`src/rtl/sat_counter.sv`:
```
// Up-counter that sticks at all-ones; synchronous clear takes priority over increment.
module sat_counter #(
  parameter int unsigned CNT_W = 8
) (
  input  logic             clk,
  input  logic             rst_n,
  input  logic             inc,
  input  logic             clr,
  output logic [CNT_W-1:0] out
);

  logic [CNT_W-1:0] cnt_d, cnt_q;

  always_comb begin
    cnt_d = cnt_q;
    if (clr) begin
      cnt_d = '0;
    end else if (inc && (cnt_q != '1)) begin
      cnt_d = cnt_q + CNT_W'(1);
    end
  end

  always_ff @(posedge clk or negedge rst_n) begin
    if (!rst_n) begin
      cnt_q <= '0;
    end else begin
      cnt_q <= cnt_d;
    end
  end

  assign out = cnt_q;

endmodule

```
`config.mk`:
```
export PLATFORM = asap7
export DESIGN_NAME = sat_counter
export DESIGN_NICKNAME = d
export VERILOG_FILES = /design/src/rtl/sat_counter.sv
export SDC_FILE = /design/constraint.sdc
export NUM_CORES = 1
export LEC_CHECK = 0
export BUFFER_PORTS_ARGS = -buffer_cell BUFx2_ASAP7_75t_R
export CAP_MARGIN = 15
export CORE_MARGIN = 2.5
export CORE_UTILIZATION = 30
export CORNER = BC
export DETAILED_ROUTE_END_ITERATION = 12
export HOLD_SLACK_MARGIN = 15.0
export SLEW_MARGIN = 25
export SYNTH_ARGS = -nofsm -noshare
export SYNTH_HDL_FRONTEND = slang
export SYNTH_SLANG_ARGS = --single-unit
```
`constraint.sdc`:
```
# times in ps, capacitances in fF
create_clock -name clk -period 150 [get_ports clk]
set_input_delay 0 -clock clk [delete_from_list [all_inputs] [get_ports clk]]
set_output_delay 0 -clock clk [all_outputs]
set_load 2 [all_outputs]
```
==> run summary <==
Logic synthesis
• 6.68 um2 — Cell Area, Synth
• 0.454 — fraction of the yosys area taken by sequential cells
• 0.142 um2 — mean area per synthesized cell
• DFFASRHQNx1 — commonest register cell after synthesis
• 22 — number of distinct library cells after synthesis
• 47 — number of instances in the synthesized netlist
• 8 — count of state elements after synthesis
• 1 — Yosys warning total
• 1.00 — asr flop ratio synth

Routing
• 2 — Detailed Routing Iterations Pass 1
• 0 — residual antenna-violating net count after detailed routing
• 6 — initial drt markers
• 1.38 um — routed wirelength normalized by instance count
• 4.59 — via density per instance
• 546 — routed vias
• 0 — number of design rule violations left after detail routing
• 164 um — detailed-route wire length

Floorplan
• 94.4 um2 — DIE AREA
• 20.1 um2 — Core Footprint
• 0.333 — Initial Utilization
• 16 — number of standard-cell rows in the floorplan
• 9.72 um — Die H
• 9.72 um — horizontal extent of the die
• 12 — ports placed on the boundary

Setup path
• 58 ps — delay contributed by the slowest stage of the critical path
• 0 — Bufs and invs on worst path
• flip-flop to flip-flop — Worst Setup Path Type
• 164 ps — CP arrival
• simple AND/OR/NAND/NOR gates — Worst path top cell family by delay
• DFFASRHQNx1 — Critical-path top delay cell
• 164 ps — Worst Path Required
• flip-flop — CP endpoint kind
• 4 — largest fanout of any net on the critical path
• flip-flop — critical path launch point type
• NOR3x2 -> AND4x2 -> XNOR2x1 -> AND2x2 — critical path cell sequence

Placed design
• 1.03 ps — Place WS
• 11 — Port Buffer Count
• 0.465 — routability cong.
• 104 — post-placement cell count
• 124 um — HPWL reported at the end of detailed placement

Power and ir drop
• 0.0433 mW — net switching power figure
• 0.418 — clock network fraction of total power
• 0.333 — Net Sw Frac
• 0.183 — combinational fraction of design power
• 12,400 mW/mm2 — ratio of total power to cell area
• 3490 uV — Worst VDD drop
• 0.399 — Reg power frac
• 0.130 mW — post-route total power
• 0.0867 mW — Internal
• 5.34 nW — static power due to leakage

Timing
• 1 — Final setup viols
• 17.5 ps — hold slack
• 6650 MHz — Max Clock Freq
• 44.6 ps — slew of the pin with the lowest slew margin
• yes — unrepaired setup endpoints after global routing
• 1.45 ps — final clock skew
• 150 ps — Min Clock Period, post-route
• 0 — Final Slew Violations
• -0.265 ps — post-route worst setup slack
• 0 — final-report hold violation count
• 1.00 — ratio of final minimum period to clock period
• 0.861 — max_slew headroom

GRT
• 9 — pin count of the biggest net entering global routing
• 0.0224 — total global-route track usage
• 0 — remaining global-route overflow
• 529 — vias in the first global route
• 261 um — global-route wire length before repair

Status
• finished with violations — status
• negative setup slack — violations in the final reports

Finish
• 0.494 — fraction of final layout cells sized beyond drive strength 1
• 93 — nets
• 119 — Non-Filler Instances
• 0 — antenna cell count
• 56.5% — Layout area overhead
• 8 — flip-flop count of the largest register after layout

CTS
• 0 — cells resized by post-CTS repair
• BUFx2 — CTS Root Cell
• 2 — CTS Buffer Depth
• 3 — CTS buffer count
• 8 — clk sink count
• 1 — # H-tree levels
• 12 ps — CTS clk-pin slew, worst paths
• done — clock tree from TritonCTS
• 28 ps — latest clock arrival within the worst-skew pair

Flow run
• 0 — number of violations of the max-capacitance limit

Min path
• primary input to flip-flop — type of the tightest min-delay check

stage by stage:
step                      TNS [ps]  utilization  cell area (um2)
after floorplan              -2.51            -             6.98
after global placement           0        0.465             9.33
after detailed placement         0        0.465             9.33
after CTS                   -0.502        0.517             10.4
after global routing         -8.43        0.521             10.5
final                       -0.265        0.521             10.5
logic make-up (layout without fill, tap and decap cells):
group,count (synthesis),after routing,synth area share
AO/OA/AOI/OAI,11,11,0.207
AND/OR/NAND/NOR,13,13,0.212
XOR/XNOR,1,1,0.0262
flip-flops,8,8,0.454
buffers and inverters,13,46,0.0939
other,1,8,0.00655
Yosys cell counts, types with 2 or more instances:
cell type,count,area [um2]
OA211x2,3,0.350
AO21x1,2,0.175
AOI211x1,3,0.525
NOR2x1,2,0.175
OR3x1,3,0.262
INVx1,11,0.481
DFFASRHQNx1,8,3.03
layout by cell type, fill, tap and decap left out:
| cell | Yosys | final |
|---|---|---|
| AND2x2 | 1 | 1 |
| AND3x1 | 1 | 1 |
| AND4x2 | 1 | 1 |
| AO21x1 | 2 | 2 |
| AOI211x1 | 3 | 3 |
| AOI21x1 | 1 | 1 |
| BUFx2 | 0 | 24 |
| BUFx3 | 1 | 10 |
| DFFASRHQNx1 | 8 | 8 |
| INVx1 | 11 | 11 |
| INVx2 | 1 | 1 |
| NAND2x1 | 1 | 1 |
| NOR2x1 | 2 | 2 |
| NOR3x2 | 1 | 1 |
| OA211x2 | 3 | 3 |
| OA21x2 | 1 | 1 |
| OAI21x1 | 1 | 1 |
| OR2x2 | 1 | 1 |
| OR3x1 | 3 | 3 |
| OR4x1 | 1 | 1 |
| OR5x1 | 1 | 1 |
| TIEHIx1 | 1 | 8 |
| XNOR2x1 | 1 | 1 |
path summary, 6_finish.rpt:
path,slack [ps],from,endpoint,depth (start not counted)
max in group asynchronous,110,rst_n,out[6],6
setup / recovery,-0.3,out[0],out[5],4
setup reg to reg,-0.3,out[0],out[5],4
hold reg to reg,58,out[4],out[4],2
hold / removal,18,clr,out[7],5
min in group asynchronous,27,rst_n,out[3],6
what timing repair did:
action	4_1_cts	5_1_grt
setup buffers	1	1
pin swaps	2	2
hold buffers	10	0
hold endpoints to repair	16	0
endpoints found under the setup margin	1	4
tightest hold or removal path: cells and delay by family:
kind            cells  cell delay (ps)
buf+inv             4               50
compound gates      1                7
final cells by class:
cell class              count  area (um2)
inverters                  12       0.539
well taps                  32       0.933
clock buffers               3       0.219
flip-flops and latches      8        3.03
multi-input cells          25        2.97
tie cells                   8       0.350
fillers                   117        9.61
repair buffers             31        2.41
power groups by stage:
stage / Sequential, mW / Clock, mW / Combinational (mW)
floorplan: 0.0513 / 0 / 0.0119
global placement: 0.0530 / 0 / 0.0182
detailed placement: 0.0529 / 0 / 0.0181
CTS: 0.0519 / 0.0558 / 0.0238
global route: 0.0520 / 0.0601 / 0.0253
finish: 0.0519 / 0.0543 / 0.0238
metal layers:
metal  wire, um  vias up  global-route usage  part of all wire
M1            -      226                   -                 -
M2           70      286              0.0476              0.43
M3           72       26              0.0382              0.44
M4           15        8              0.0146             0.091
M5            5        0              0.0101             0.030
M6            0        0                   0                 0
M7            0        -                   0                 0
Power figures use the tool's default switching activity.
